**src/rtl/register_file_rst_if.sv**
```systemverilog
// Bus bundle for register_file_rst: one write port, two read ports and the
// registered result flags. The master drives requests and the slave (the
// register bank) returns read data and flags.
interface register_file_rst_if #(
   parameter int WIDTH = 8,
   parameter int AW    = 3
);
   logic             wr_en;
   logic [1:0]       wr_op;
   logic [AW-1:0]    wr_addr;
   logic [WIDTH-1:0] wr_data;
   logic             rd_en_a;
   logic [AW-1:0]    rd_addr_a;
   logic [WIDTH-1:0] rd_data_a;
   logic             rd_en_b;
   logic [AW-1:0]    rd_addr_b;
   logic [WIDTH-1:0] rd_data_b;
   logic             flag_zero;
   logic             flag_carry;

   modport master (
      output wr_en, wr_op, wr_addr, wr_data,
      output rd_en_a, rd_addr_a, rd_en_b, rd_addr_b,
      input  rd_data_a, rd_data_b, flag_zero, flag_carry
   );

   modport slave (
      input  wr_en, wr_op, wr_addr, wr_data,
      input  rd_en_a, rd_addr_a, rd_en_b, rd_addr_b,
      output rd_data_a, rd_data_b, flag_zero, flag_carry
   );
endinterface

```
**src/rtl/register_file_rst.sv**
```systemverilog
// General-purpose register bank: NREGS x WIDTH registers, one write port
// running LOAD/INC/DEC/CLR with registered zero/carry flags, and two
// independent combinational read ports that return 0 when disabled.
// Asynchronous active-high reset clears every register and both flags.
module register_file_rst #(
   parameter int WIDTH    = 8,
   parameter int NREGS    = 8,
   parameter int ZERO_REG = 0
) (
   input logic                clk,
   input logic                reset,
   register_file_rst_if.slave bus
);
   localparam int AW = (NREGS > 1) ? $clog2(NREGS) : 1;
   // With a hard-wired zero register, entry 0 is never written or read back.
   localparam int unsigned FIRST = (ZERO_REG != 0) ? 1 : 0;

   typedef enum logic [1:0] {
      OP_LOAD = 2'b00,
      OP_INC  = 2'b01,
      OP_DEC  = 2'b10,
      OP_CLR  = 2'b11
   } op_t;

   logic [WIDTH-1:0] regs [NREGS];
   logic [WIDTH-1:0] old_val;
   logic [WIDTH-1:0] result;
   logic             carry;
   logic             wr_valid;
   logic             flag_zero_q;
   logic             flag_carry_q;
   logic [WIDTH-1:0] rd_a;
   logic [WIDTH-1:0] rd_b;

   // Decode write target: only writable addresses match, so out-of-range or
   // hard-wired-zero targets leave wr_valid low and the write is dropped.
   always_comb begin
      old_val  = '0;
      wr_valid = 1'b0;
      for (int unsigned i = FIRST; i < NREGS; i++) begin
         if (bus.wr_addr == AW'(i)) begin
            old_val  = regs[i];
            wr_valid = bus.wr_en;
         end
      end
   end

   // Compute the write result and its carry/borrow from the current value.
   always_comb begin
      result = '0;
      carry  = 1'b0;
      case (op_t'(bus.wr_op))
         OP_LOAD: result = bus.wr_data;
         OP_INC: begin
            result = old_val + WIDTH'(1);
            carry  = (old_val == '1);
         end
         OP_DEC: begin
            result = old_val - WIDTH'(1);
            carry  = (old_val == '0);
         end
         default: result = '0;
      endcase
   end

   // Register bank and flags; flags only change on an accepted write.
   always_ff @(posedge clk or posedge reset) begin
      if (reset) begin
         for (int unsigned i = 0; i < NREGS; i++) regs[i] <= '0;
         flag_zero_q  <= 1'b0;
         flag_carry_q <= 1'b0;
      end else if (wr_valid) begin
         for (int unsigned i = FIRST; i < NREGS; i++) begin
            if (bus.wr_addr == AW'(i)) regs[i] <= result;
         end
         flag_zero_q  <= (result == '0);
         flag_carry_q <= carry;
      end
   end

   // Combinational read ports without write bypass; unmatched addresses read 0.
   always_comb begin
      rd_a = '0;
      rd_b = '0;
      for (int unsigned i = FIRST; i < NREGS; i++) begin
         if (bus.rd_en_a && bus.rd_addr_a == AW'(i)) rd_a = regs[i];
         if (bus.rd_en_b && bus.rd_addr_b == AW'(i)) rd_b = regs[i];
      end
   end

   assign bus.rd_data_a  = rd_a;
   assign bus.rd_data_b  = rd_b;
   assign bus.flag_zero  = flag_zero_q;
   assign bus.flag_carry = flag_carry_q;
endmodule

```
**src/flat_wrapper.sv**
```systemverilog
// flat-port wrapper written by rule: the top's interface ports become plain ports
module register_file_rst_flat 
#(
   parameter int WIDTH    = 8,
   parameter int NREGS    = 8,
   parameter int ZERO_REG = 0
)
  (clk, reset, bus_wr_en, bus_wr_op, bus_wr_addr, bus_wr_data, bus_rd_en_a, bus_rd_addr_a, bus_rd_en_b, bus_rd_addr_b, bus_rd_data_a, bus_rd_data_b, bus_flag_zero, bus_flag_carry);
  register_file_rst_if #(.WIDTH(WIDTH), .AW(3)) bus_i ();
  input logic clk;
  input logic reset;
  input wire logic [$bits(bus_i.wr_en)-1:0] bus_wr_en;
  input wire logic [$bits(bus_i.wr_op)-1:0] bus_wr_op;
  input wire logic [$bits(bus_i.wr_addr)-1:0] bus_wr_addr;
  input wire logic [$bits(bus_i.wr_data)-1:0] bus_wr_data;
  input wire logic [$bits(bus_i.rd_en_a)-1:0] bus_rd_en_a;
  input wire logic [$bits(bus_i.rd_addr_a)-1:0] bus_rd_addr_a;
  input wire logic [$bits(bus_i.rd_en_b)-1:0] bus_rd_en_b;
  input wire logic [$bits(bus_i.rd_addr_b)-1:0] bus_rd_addr_b;
  output wire logic [$bits(bus_i.rd_data_a)-1:0] bus_rd_data_a;
  output wire logic [$bits(bus_i.rd_data_b)-1:0] bus_rd_data_b;
  output wire logic [$bits(bus_i.flag_zero)-1:0] bus_flag_zero;
  output wire logic [$bits(bus_i.flag_carry)-1:0] bus_flag_carry;
  assign bus_i.wr_en = bus_wr_en;
  assign bus_i.wr_op = bus_wr_op;
  assign bus_i.wr_addr = bus_wr_addr;
  assign bus_i.wr_data = bus_wr_data;
  assign bus_i.rd_en_a = bus_rd_en_a;
  assign bus_i.rd_addr_a = bus_rd_addr_a;
  assign bus_i.rd_en_b = bus_rd_en_b;
  assign bus_i.rd_addr_b = bus_rd_addr_b;
  assign bus_rd_data_a = bus_i.rd_data_a;
  assign bus_rd_data_b = bus_i.rd_data_b;
  assign bus_flag_zero = bus_i.flag_zero;
  assign bus_flag_carry = bus_i.flag_carry;
  register_file_rst #(.WIDTH(WIDTH), .NREGS(NREGS), .ZERO_REG(ZERO_REG)) u_core (.clk(clk), .reset(reset), .bus(bus_i));
endmodule
```
**config.mk**
```make
export PLATFORM = ihp-sg13g2
export DESIGN_NAME = register_file_rst_flat
export DESIGN_NICKNAME = d
export VERILOG_FILES = /design/src/rtl/register_file_rst_if.sv /design/src/rtl/register_file_rst.sv /design/src/flat_wrapper.sv
export SDC_FILE = /design/constraint.sdc
export NUM_CORES = 1
export LEC_CHECK = 0
export ABC_CLOCK_PERIOD_IN_PS = 3400
export BUFFER_PORTS_ARGS = -buffer_cell sg13g2_buf_1
export CAP_MARGIN = 20
export CORE_MARGIN = 35
export CORE_UTILIZATION = 46
export DETAILED_ROUTE_END_ITERATION = 7
export PLACE_DENSITY_LB_ADDON = 0.1
export SYNTH_ARGS = -nofsm -noshare
export SYNTH_HDL_FRONTEND = slang
export SYNTH_SLANG_ARGS = --single-unit
```
**constraint.sdc**
```tcl
create_clock -name clk -period 3.4 [get_ports clk]
set_input_delay 0.34 -clock clk [delete_from_list [all_inputs] [get_ports clk]]
set_output_delay 0.34 -clock clk [all_outputs]
set_load 0.1 [all_outputs]
```
# --- Word-level counts from Yosys, hierarchy flattened ---
# Index checks and enable logic that the tools add are counted.
totals:
  register_bits: 66
  in_bits: 24
  word_cells: 100
op_classes:
  n_addsub: 2
  eq_ne: 24
  n_mux: 34
  reduce_logical: 30
op_table:
  columns: ["cell", "count"]
  rows:
  - ["2-to-1 mux 8 bit", 24]
  - ["== test 3 bit (second input constant)", 12]
  - ["one-hot mux 8 bit (3 select lines)", 1]
  - ["== test 3 x 2 -> 1 bit (second input constant)", 6]
  - ["logical AND 1 bit", 16]
  - ["zero test 8 bit", 2]
  - ["AND reduction 2 bit", 8]
  - ["== test 3 x 1 -> 1 bit (second input constant)", 3]
  - ["zero test 3 bit", 3]
  - ["adder 8 x 1 -> 8 bit (second input constant)", 1]
  - ["== test 8 bit (second input constant)", 1]
  - ["2-to-1 mux 1 bit", 8]
  - ["subtractor 8 x 1 -> 8 bit (second input constant)", 1]
  - ["== test 2 x 1 -> 1 bit (second input constant)", 1]
  - ["== test 2 bit (second input constant)", 1]
  - ["zero test 2 bit", 1]
  - ["one-hot mux 1 bit (2 select lines)", 1]

# --- Longest topological paths before layout ---
# Gate-level depths: netlist of run 1.
logic_depth:
  word_depth: 12
  depth_mapped: 14

# --- Worst setup path before layout of run 1 ---
# No wires, ideal clock.
synth_path:
  path_type: "input -> output"
  start: "in bus_rd_addr_a[0]"
  end: "out bus_rd_data_a[0]"
  arrival_ps: 1721
  required_ps: 3060
  path_slack_ps: 1339
  path_stages: 5
  n_path_buf: 3
  path_cell_list: "buf_1 -> buf_1 -> buf_1 -> nand2_1 -> o21ai_1"
synth_via:
  elab_chain_cells: 10
  elab_cells_between_ends: 24
synth_lines:
  columns: ["item", "line_no", "source"]
  rows:
  - ["from (decl)", "flat_wrapper.sv:17", "input wire logic [$bits(bus_i.rd_addr_a)-1:0] bus_rd_addr_a;"]
  - ["zero test 3 bit", "register_file_rst.sv:86", "if (bus.rd_en_a && bus.rd_addr_a == AW'(i)) rd_a = regs[i];"]
  - ["logical AND 1 bit", "register_file_rst.sv:86", null]
  - ["2-to-1 mux 8 bit (7 in a row)", "register_file_rst.sv:86", null]
  - ["2-to-1 mux 8 bit *", "register_file_rst.sv:86", null]
  - ["to (decl)", "flat_wrapper.sv:20", "output wire logic [$bits(bus_i.rd_data_a)-1:0] bus_rd_data_a;"]
# Every way passes the cells marked *; elsewhere a longest branch is shown, timed or not.

# --- Worst setup path in the final report of run 1 ---
layout_path:
  start: "in bus_wr_addr[1]"
  end: "reg u_core.regs[39] in the netlist's numbering"
layout_via:
  elab_chain_cells: 11
  elab_cells_between_ends: 28
layout_lines:
  columns: ["item", "line_no", "source"]
  rows:
  - ["from (decl)", "flat_wrapper.sv:14", "input wire logic [$bits(bus_i.wr_addr)-1:0] bus_wr_addr;"]
  - ["zero test 3 bit", "register_file_rst.sv:41", "if (bus.wr_addr == AW'(i)) begin"]
  - ["2-to-1 mux 8 bit (8 in a row)", "register_file_rst.sv:41", null]
  - ["subtractor 8 x 1 -> 8 bit / adder 8 x 1 -> 8 bit (equally long branches)", "register_file_rst.sv:59, register_file_rst.sv:55", null]
  - ["one-hot mux 8 bit (3 select lines)", "register_file_rst.sv:52", "case (op_t'(bus.wr_op))"]
  - ["to (signal, indexed assignment)", "register_file_rst.sv:74", "if (bus.wr_addr == AW'(i)) regs[i] <= result;"]
  - ["to (decl)", "register_file_rst.sv:25", "logic [WIDTH-1:0] regs [NREGS];"]
# Several ways; a longest one is shown, not always the timed one.
# A chain may end at the register's enable or synchronous reset.

==> results.tsv, run 1 <==
metric	value	unit
pins over their fanout limit	1	
hold_sp	bus_wr_data[7]	
Worst Path Max Fanout	8	
RSZ-0062 raised after global routing	no	
CTS tree	built	
clock skew	0.00660	ns
Syn Nets	516	
Slew HR	0.663	
largest net degree at the start of global routing	17	
routability congestion estimate	0.493	
Top FF cell, synth	dfrbpq_1	
post-place setup slack	0.885	ns
Die Width	207	microns
yosys warns	1	
Metal3 Routed Length	9620	microns
hpwl dp	16100	microns
DRT Pass-1 Iters	4	
CTS buffer count	17	
Final nets	579	
synthesized flop and latch total	66	
ranking of synthesized cells by area	dfrbpq_1 38%, mux2_1 15%, mux4_1 8.9%, nor2_1 4.3%, a21oi_1 3.3%	
pwr/cell area	330	nW/um^2
initial DRC count	214	
Slew @ Worst Pin	0.845	ns
row count	35	
Worst Hold Depth	4	
# fillers	1068	
# port buffers	41	
Clk Latency, worst-skew pair	0.34	ns
number of distinct library cells after synthesis	36	
worst r2r src	u_core.regs[49]$_DFFE_PP0P_	
setup TNS	0	ns
clock root buffer	buf_4	
Post-Route WL	20700	microns
worst path required time	3.59	ns
Reg-to-Reg End	u_core.regs[51]$_DFFE_PP0P_	
VDD IR max	5.11	mV
Hold EP	u_core.bus.flag_zero$_DFFE_PP0P_	
worst reg-to-reg path cell count	9	
vias	4072	
Via density	7.18	
Tot GR Track Use	0.0649	
CP arrival	2.38	ns
Final period util	0.642	
vias in the first global route	4184	
largest area contributor in the netlist	dfrbpq_1	
Hold Buf Count CTS	0	
DRC Markers	0	
status	complete, but fails checks	
Slew Viols, Final	0	
register area share after synthesis	0.376	
area fraction of the dominant cell type after synthesis	0.376	
failing checks	max-fanout violations	
top-count cell post-synth	mux2_1	
Worst Setup Path Type	primary input to flip-flop	
fin worst setup slack	1.22	ns
r2r setup slk	1.46	ns
post-layout min period	2.18	ns
Core Region	18000	sq um
Metal4 routed WL	900	microns
global-route wire length before repair	31000	microns
Die Area	42700	sq um
synthesized area per cell	17.5	sq um
share of cells above drive strength 1	0.0600	
I/O pins	42	
Wirelength per Cell	36.5	microns
Syn Std Cell Area	8590	sq um
worst min path class	primary input to flip-flop	
H-tree depth	4	
critical path launch point type	primary input	
Antenna Cells	0	
Hold Vio Cnt, Final	0	
Starting Density	0.476	
initial antenna violation count	0	
Leak	596	nW
Max-Cap Viols	0	
Clock transition at path regs	0.03	ns
worst hold slack	0.262	ns
TAP cells	0	
WL Metal2	10200	microns
GRT Residual Overflow	0	
post-cts resize count	0	
setup bufs post-CTS	0	
crit end category	flip-flop	
cell count after synthesis	492	
Area growth, synth to finish	6.88	%
Detail Route Antenna Nets	0	
Setup violations, final	0	
Chip Height	207	microns
most frequent cells after synthesis	71 x mux2_1, 66 x dfrbpq_1, 51 x nor2_1, 31 x a21oi_1, 30 x buf_1	
clock tree buffer depth	2	
Fmax achieved	0.458	GHz
Sink Count	66	
stage by stage:
stage	utilization	std cells	cell area [sq um]	total power [mW]
finish	0.509	567	9180	3.03
global placement	0.483	536	8710	2.41
floorplan	-	492	8590	2.23
detailed placement	0.483	536	8710	2.42
global route	0.509	567	9180	3.16
CTS	0.509	567	9180	3.04
layer usage:
metal,part of all wire,GRT usage
Metal2,0.49,0.154
Metal3,0.47,0.110
Metal4,0.044,0
Metal5,0,0
area by class of cell:
type / instances / area [sq um] / share of cell area
timing repair buffer: 91 / 677 / 0.0737
inverter: 12 / 65.3 / 0.00711
sequential: 66 / 3230 / 0.352
clock buffer: 17 / 392 / 0.0427
clock inverter: 14 / 76.2 / 0.00830
multi-input combinational: 367 / 4740 / 0.516
how the worst max path moves through the flow:
stage / depth (start not counted) / from / end
after floorplan: 5 / bus_rd_addr_a[0] / bus_rd_data_a[0]
after global placement: 10 / bus_wr_addr[1] / u_core.regs[39]$_DFFE_PP0P_
after detailed placement: 10 / bus_wr_addr[1] / u_core.regs[39]$_DFFE_PP0P_
after CTS: 10 / bus_wr_addr[1] / u_core.regs[39]$_DFFE_PP0P_
after global routing: 10 / bus_wr_addr[1] / u_core.regs[31]$_DFFE_PP0P_
final: 10 / bus_wr_addr[1] / u_core.regs[39]$_DFFE_PP0P_
logic make-up (layout without fill, tap and decap cells):
group | count (synthesis) | after routing | share of synthesized area
xor gates and xnor gates | 7 | 7 | 0.0118
and+or+nand+nor | 160 | 160 | 0.163
DFF | 66 | 66 | 0.376
AOI/OAI and AO/OA | 107 | 107 | 0.134
muxes | 93 | 93 | 0.243
buffers and inverters | 59 | 134 | 0.0720
worst max-delay path, stage by stage:
cell and delay [ns]:
buf_1 0.19, buf_1 0.30, mux4_1 0.30, mux2_1 0.21
or2_1 0.17, nor4_2 0.20, a21oi_2 0.11, nor4_2 0.17
and2_1 0.29, a21oi_2 0.10
flip-flops by register name (all words and copies together) (netlist names):
signal / flops
u_core.bus.flag_carry: 1
u_core.bus.flag_zero: 1
u_core.regs: 64
layout by cell type (no fill, tap or decap), types with 9 or more instances in the layout:
master    count
and2_1       20
buf_8        17
nand2_1      23
nor2_1       51
a21oi_1      31
mux4_1       20
inv_1        26
dfrbpq_1     66
o21ai_1      26
nor3_1        9
mux2_1       71
a221oi_1     13
buf_1        90
nor2b_1      15
a22oi_1      23
power by group:
group | switching, mW | internal (mW)
logic | 0.458 | 0.387
clock network | 0.251 | 0.367
registers | 0.186 | 1.38
total | 0.895 | 2.14
Note: power is estimated with default switching activity, not from simulation.
==> inputs of run 2 (changes only) <==
--- a/config.mk
+++ b/config.mk
@@ -5,7 +5,8 @@
 export SDC_FILE = /design/constraint.sdc
 export NUM_CORES = 1
 export LEC_CHECK = 0
-export ABC_CLOCK_PERIOD_IN_PS = 3400
+export ABC_AREA = 1
+export ABC_CLOCK_PERIOD_IN_PS = 2100
 export BUFFER_PORTS_ARGS = -buffer_cell sg13g2_buf_1
 export CAP_MARGIN = 20
 export CORE_MARGIN = 35
==> constraint.sdc (replaced) <==
create_clock -name clk -period 2.1 [get_ports clk]
set_input_delay 0.21 -clock clk [delete_from_list [all_inputs] [get_ports clk]]
set_output_delay 0.21 -clock clk [all_outputs]
set_load 0.1 [all_outputs]
==> results.tsv, run 2 <==
metric	value	unit	change
Worst path slowest cell	nor3_2		
crit-path max cell delay	0.30	ns	about the same
yosys warns	1		unchanged
Tot GR Track Use	0.0725		+0.00766
largest area contributor in the netlist	dfrbpq_1		
largest net degree at the start of global routing	17		unchanged
synthesized area per cell	13.9	sq um	-20%
Syn Nets	589		+14%
worst min path class	primary input to flip-flop		
post-layout min period	1.74	ns	
clock share of power	0.231		+0.027
Slew Viols, Final	0		unchanged
Die Width	201	microns	-2.9%
CTS buffer count	17		unchanged
Final period util	0.830		
crit end category	flip-flop		
CTS tree	built		
# port buffers	41		unchanged
post-cts resize count	0		unchanged
pins over their fanout limit	1		unchanged
Post-Route WL	21900	microns	+5.6%
I/O pins	42		unchanged
Slew HR	0.782		+0.119
initial antenna violation count	0		unchanged
area fraction of the dominant cell type after synthesis	0.412		+0.0359
CP arrival	1.96	ns	-0.42 ns
Hold Vio Cnt, Final	0		unchanged
fin worst setup slack	0.358	ns	-0.858 ns
ranking of synthesized cells by area	dfrbpq_1 41%, nand2_1 9.5%, a22oi_1 9.3%, nor2_1 6.0%, mux2_1 5.1%		
Gate power share	0.211		-0.068
status	complete, but fails checks		
share of cells above drive strength 1	0.114		+0.0545
hpwl dp	16700	microns	+3.9%
Final nets	676		+17%
placed cells	633		+18%
Fmax achieved	0.574	GHz	
Antenna Cells	0		unchanged
Clk Latency, worst-skew pair	0.34	ns	about the same
Wirelength per Cell	32.9	microns	-9.8%
initial DRC count	431		+100%
placed cell area	8330	sq um	-4.4%
H-tree depth	4		unchanged
Top Family by Delay on Critical Path	simple AND/OR/NAND/NOR gates		
Leak	500	nW	-16%
most frequent cells after synthesis	103 x nand2_1, 67 x a22oi_1, 66 x dfrbpq_1, 65 x nor2_1, 41 x inv_1		
register with the most flip-flops	u_core.regs		
VDD IR max	7.18	mV	+41%
DRC Markers	0		unchanged
routability congestion estimate	0.506		+2.6%
Top FF cell, synth	dfrbpq_1		
Chip Height	201	microns	-2.9%
Core Region	16200	sq um	-10%
vias	4663		+15%
Via density	7.02		-2.2%
Max-Cap Viols	0		unchanged
GRT Residual Overflow	0		unchanged
register area share after synthesis	0.412		+0.0359
TAP cells	0		unchanged
Non-Filler Instances	664		+17%
Worst Setup Path Type	primary input to flip-flop		
Hold Buf Count CTS	0		unchanged
Post-Layout Inst Area	8800	sq um	-4.2%
setup bufs post-CTS	0		unchanged
most common cell after layout, fill and taps aside	nand2_1		
vias in the first global route	4445		+6.2%
sw frac	0.293		-0.00262
total power	4.27	mW	+41%
clock tree buffer depth	2		unchanged
global-route wire length before repair	32300	microns	+4.3%
critical-path cell list	buf_1 > inv_4 > nor3_2 > nand2_1 > nand2_1 > nor2_1 > nand2_2 > nand2_1 > nand2_1 > nand2_1 > nor2_1 > nand2_1 > nand3_1 > nand2_1 > nand2_1 > nand2_1 > nor2_2 > nand2_2 > nor2_2 > nand3_1 > nand2_1		
RSZ-0062 raised after global routing	no		
clock root buffer	buf_4		
most frequent cells in the layout	103 x nand2_1, 67 x a22oi_1, 66 x dfrbpq_1, 65 x nor2_1, 64 x buf_1		
Syn Std Cell Area	7850	sq um	-8.7%
Slew @ Worst Pin	0.547	ns	-0.298 ns
most used cell, CP	nand2_1		
part of the power in registers	0.558		+0.041
number of distinct library cells after synthesis	29		-19%
DRT Pass-1 Iters	5		+1
Die Area	40200	sq um	-5.8%
CP Buf/Inv Count	2		unchanged
P_sw	1.25	mW	+40%
synthesized flop and latch total	66		unchanged
failing checks	max-fanout violations		
row count	33		-5.7%
Sink Count	66		unchanged
post-place setup slack	0.0397	ns	-0.845 ns
Worst Path Max Fanout	8		unchanged
Setup violations, final	0		unchanged
cell count after synthesis	565		+15%
Detail Route Antenna Nets	0		unchanged
top-count cell post-synth	nand2_1		
setup TNS	0	ns	unchanged
Area growth, synth to finish	12.2	%	
critical path launch point type	primary input		
Starting Density	0.484		+0.00715
clock skew	0.00729	ns	+0.000691 ns
pwr/cell area	486	nW/um^2	+47%
worst path required time	2.32	ns	-1.27 ns
Int Pwr	3.02	mW	+42%
max reg flops	64		unchanged
Clock transition at path regs	0.03	ns	about the same
-- run 2: changes by cell type in the layout (fill, tap and decap cells not counted), moves of 18 or more --
cell,previous run,this run
nand3_1,8,32
buf_2,0,19
mux2_1,71,22
a22oi_1,23,67
mux4_1,20,0
nand2_1,23,103
buf_1,90,64
and2_1,20,1
nand2_2,1,19
inv_1,26,55
-- run 2: final timing paths --
| check | from | end | slack (ns) | cells past startpoint |
|---|---|---|---|---|
| worst max-delay path | bus_wr_addr[1] | u_core.bus.flag_zero$_DFFE_PP0P_ | 0.36 | 21 |
| worst min-delay path | bus_wr_data[7] | u_core.bus.flag_zero$_DFFE_PP0P_ | 0.14 | 4 |
| worst max register to register | u_core.regs[19]$_DFFE_PP0P_ | u_core.bus.flag_zero$_DFFE_PP0P_ | 0.46 | 19 |
| worst min register to register | u_core.bus.flag_zero$_DFFE_PP0P_ | u_core.bus.flag_zero$_DFFE_PP0P_ | 0.30 | 2 |
| max in group asynchronous | reset | u_core.regs[18]$_DFFE_PP0P_ | 1.43 | 4 |
| min in group asynchronous | reset | u_core.regs[22]$_DFFE_PP0P_ | 0.18 | 2 |
-- run 2: layout make-up --
type | count | area, sq um
inverter | 44 | 256
timing repair buffer | 87 | 722
fill | 970 | 7430
clock buffer | 17 | 392
clock inverter | 14 | 76.2
sequential | 66 | 3230
multi-input combinational | 436 | 4120
-- run 2: kinds of logic (layout without fill, tap and decap cells) --
kind of cell	count (synthesis)	in the layout	synth area share
multiplexers	22	22	0.0509
buffers and inverters	63	162	0.0627
AND/OR/NAND/NOR	282	282	0.303
flip-flops	66	66	0.412
XOR/XNOR	3	3	0.00555
AO/OA/AOI/OAI	129	129	0.166
-- run 2: per-layer routing --
metal,routed length (microns),global-route usage,vias to the layer above,part of all wire
Metal4,1410,0.00198,4,0.064
Metal1,-,-,2211,-
Metal5,43,0,-,0.0020
Metal3,9900,0.119,238,0.45
Metal2,10500,0.175,2210,0.48
-- run 2: worst min-delay path: stages --
cell and delay, ns:
buf_1 0.05, nand2_1 0.08, nand3_1 0.06, nand2_1 0.04
-- run 2: power by group through the flow --
stage | clock network (mW) | registers [mW] | logic [mW]
2_1_floorplan | 0 | 2.30 | 0.686
3_3_place_gp | 0 | 2.39 | 0.882
5_1_grt | 1.05 | 2.41 | 0.983
3_5_place_dp | 0 | 2.39 | 0.894
6_report | 0.985 | 2.39 | 0.902
4_1_cts | 0.992 | 2.38 | 0.897
-- run 2: per-stage QoR --
| stage | util | hold slack (ns) |
|---|---|---|
| final | 0.542 | 0.145 |
| after global routing | 0.542 | 0.136 |
| after CTS | 0.542 | 0.135 |
| after detailed placement | 0.513 | 0.295 |
| after global placement | 0.513 | 0.297 |
| after floorplan | - | 0.295 |
==> inputs of run 3 (changes only) <==
--- a/config.mk
+++ b/config.mk
@@ -6,7 +6,7 @@
 export NUM_CORES = 1
 export LEC_CHECK = 0
 export ABC_AREA = 1
-export ABC_CLOCK_PERIOD_IN_PS = 2100
+export ABC_CLOCK_PERIOD_IN_PS = 1800
 export BUFFER_PORTS_ARGS = -buffer_cell sg13g2_buf_1
 export CAP_MARGIN = 20
 export CORE_MARGIN = 35
==> constraint.sdc (replaced) <==
create_clock -name clk -period 1.8 [get_ports clk]
set_input_delay 0.18 -clock clk [delete_from_list [all_inputs] [get_ports clk]]
set_output_delay 0.18 -clock clk [all_outputs]
set_load 0.1 [all_outputs]
==> results.tsv, run 3 (synthesis results as in run 2) <==
metric	value	unit	change
Finished Core Util	0.582		+0.0395
Final period util	0.897		
most common cell after layout, fill and taps aside	nand2_1		
post-cts resize count	0		unchanged
Worst Setup Path Type	flip-flop to flip-flop		
crit end category	flip-flop		
Worst path slowest cell	dfrbpq_1		
Gate power share	0.232		+0.021
Hold Vio Cnt, Final	0		unchanged
Slew @ Worst Pin	0.425	ns	-0.121 ns
clock share of power	0.227		-0.004
hpwl dp	17200	microns	+2.5%
routability congestion estimate	0.505		-0.20%
row count	33		unchanged
CP Capture Point	u_core.bus.flag_zero$_DFFE_PP0P_		
Tot GR Track Use	0.0744		+0.00185
TAP cells	0		unchanged
sw frac	0.292		-0.000867
crit path launch	u_core.regs[19]$_DFFE_PP0P_		
Starting Density	0.484		unchanged
Slew Viols, Final	0		unchanged
part of the power in registers	0.541		-0.017
worst r2r src	u_core.regs[19]$_DFFE_PP0P_		
Wirelength per Cell	31.1	microns	-5.5%
Chip Height	201	microns	unchanged
post-layout min period	1.61	ns	
# port buffers	41		unchanged
clock tree buffer depth	2		unchanged
Leak	480	nW	-4.0%
Worst Hold Depth	3		-1
GRT Residual Overflow	0		unchanged
worst reg-to-reg path cell count	18		-1
worst min path class	primary input to flip-flop		
Sink Count	66		unchanged
most used cell, CP	nand2_1		
critical path launch point type	flip-flop		
Non-Filler Instances	719		+8.3%
largest net degree at the start of global routing	17		unchanged
Die Area	40200	sq um	unchanged
Worst Path Max Fanout	4		-4
Detail Route Antenna Nets	0		unchanged
H-tree depth	4		unchanged
failing checks	max-fanout violations		
most frequent cells in the layout	103 x nand2_1, 101 x buf_1, 67 x a22oi_1, 66 x dfrbpq_1, 65 x nor2_1		
Reg-to-Reg End	u_core.bus.flag_zero$_DFFE_PP0P_		
Clk Latency, worst-skew pair	0.35	ns	about the same
crit-path max cell delay	0.22	ns	-0.08 ns
I/O pins	42		unchanged
status	complete, but fails checks		
placed cells	688		+8.7%
VDD IR max	22.6	mV	+210%
initial antenna violation count	0		unchanged
Int Pwr	3.64	mW	+21%
Antenna Cells	0		unchanged
DRC Markers	0		unchanged
total power	5.15	mW	+20%
Slew HR	0.830		+0.0484
share of cells above drive strength 1	0.131		+0.0163
worst path required time	2.02	ns	-0.30 ns
# fillers	899		-7.3%
register with the most flip-flops	u_core.regs		
setup bufs post-CTS	0		unchanged
Clock transition at path regs	0.03	ns	about the same
critical-path cell list	nand3_1 > nand2_1 > nor2_1 > nand2_2 > buf_1 > nor2_1 > nand3_1 > nand2_1 > nand2_1 > nand2_1 > nand2_1 > nand2_1 > nand2_1 > nor2_2 > nand2_2 > nor2_2 > nand3_1 > nand2_1		
global-route wire length before repair	33300	microns	+3.0%
pins over their fanout limit	1		unchanged
Via density	6.71		-4.5%
setup TNS	0	ns	unchanged
CP arrival	1.83	ns	-0.13 ns
vias in the first global route	4658		+4.8%
Die Width	201	microns	unchanged
Area growth, synth to finish	20.3	%	
clock skew	0.0193	ns	+0.0120 ns
clock root buffer	buf_4		
Max-Cap Viols	0		unchanged
Core Region	16200	sq um	unchanged
max reg flops	64		unchanged
initial DRC count	297		-31%
P_sw	1.50	mW	+20%
Hold Buf Count CTS	0		unchanged
DRT Pass-1 Iters	5		unchanged
Final nets	731		+8.1%
RSZ-0062 raised after global routing	no		
Post-Route WL	22400	microns	+2.4%
CTS tree	built		
CTS buffer count	17		unchanged
Setup violations, final	0		unchanged
Fmax achieved	0.619	GHz	
r2r setup slk	0.19	ns	-0.27 ns
pwr/cell area	545	nW/um^2	+12%
vias	4822		+3.4%
[run 3: cell count changes in the layout (fill, tap and decap cells not counted)]
| cell | delta |
|---|---|
| buf_8 | +11 |
| buf_4 | +9 |
| buf_2 | -2 |
| buf_1 | +37 |
[run 3: metal layers]
layer | track usage | vias to the layer above | routed length, microns
Metal4 | 0.00704 | 31 | 2060
Metal1 | - | 2320 | -
Metal5 | 0.000877 | - | 226
Metal2 | 0.177 | 2205 | 10200
Metal3 | 0.119 | 266 | 9900
[run 3: cell type report]
| cell class | instances | area [sq um] | area share |
|---|---|---|---|
| Clock buffer | 17 | 392 | 0.0415 |
| Clock inverter | 14 | 76.2 | 0.00807 |
| Inverter | 44 | 256 | 0.0271 |
| Multi-Input combinational cell | 436 | 4120 | 0.436 |
| Sequential cell | 66 | 3230 | 0.342 |
| Timing Repair Buffer | 142 | 1360 | 0.144 |
[run 3: critical path, delay by kind of cell (launching register included)]
family	cells	cell delay [ns]
flip-flops	1	0.22
buffers and inverters	1	0.11
AND/OR/NAND/NOR	17	1.16
[run 3: power groups by stage]
stage,clock [mW],combinational (mW),sequential [mW]
finish,1.17,1.19,2.78
global route,1.24,1.30,2.81
CTS,1.17,1.19,2.77
detailed placement,0,1.19,2.79
global placement,0,1.17,2.79
floorplan,0,0.800,2.68
[run 3: worst min-delay path by stage]
stage / start / end / slack (ns)
floorplan: u_core.regs[23]$_DFFE_PP0P_ / u_core.regs[23]$_DFFE_PP0P_ / 0.30
global placement: u_core.bus.flag_zero$_DFFE_PP0P_ / u_core.bus.flag_zero$_DFFE_PP0P_ / 0.29
detailed placement: u_core.bus.flag_zero$_DFFE_PP0P_ / u_core.bus.flag_zero$_DFFE_PP0P_ / 0.29
CTS: bus_wr_en / u_core.bus.flag_carry$_DFFE_PP0P_ / 0.07
global route: bus_wr_en / u_core.bus.flag_carry$_DFFE_PP0P_ / 0.09
finish: bus_wr_en / u_core.bus.flag_carry$_DFFE_PP0P_ / 0.07
[run 3: stage by stage]
step	hold slack [ns]	cell area [sq um]	setup slack [ns]
after detailed placement	0.294	8970	-0.0828
after global routing	0.0865	9440	0.0232
after floorplan	0.295	7850	0.252
after CTS	0.0714	9440	0.208
after global placement	0.288	8970	-0.0874
final	0.0687	9440	0.186
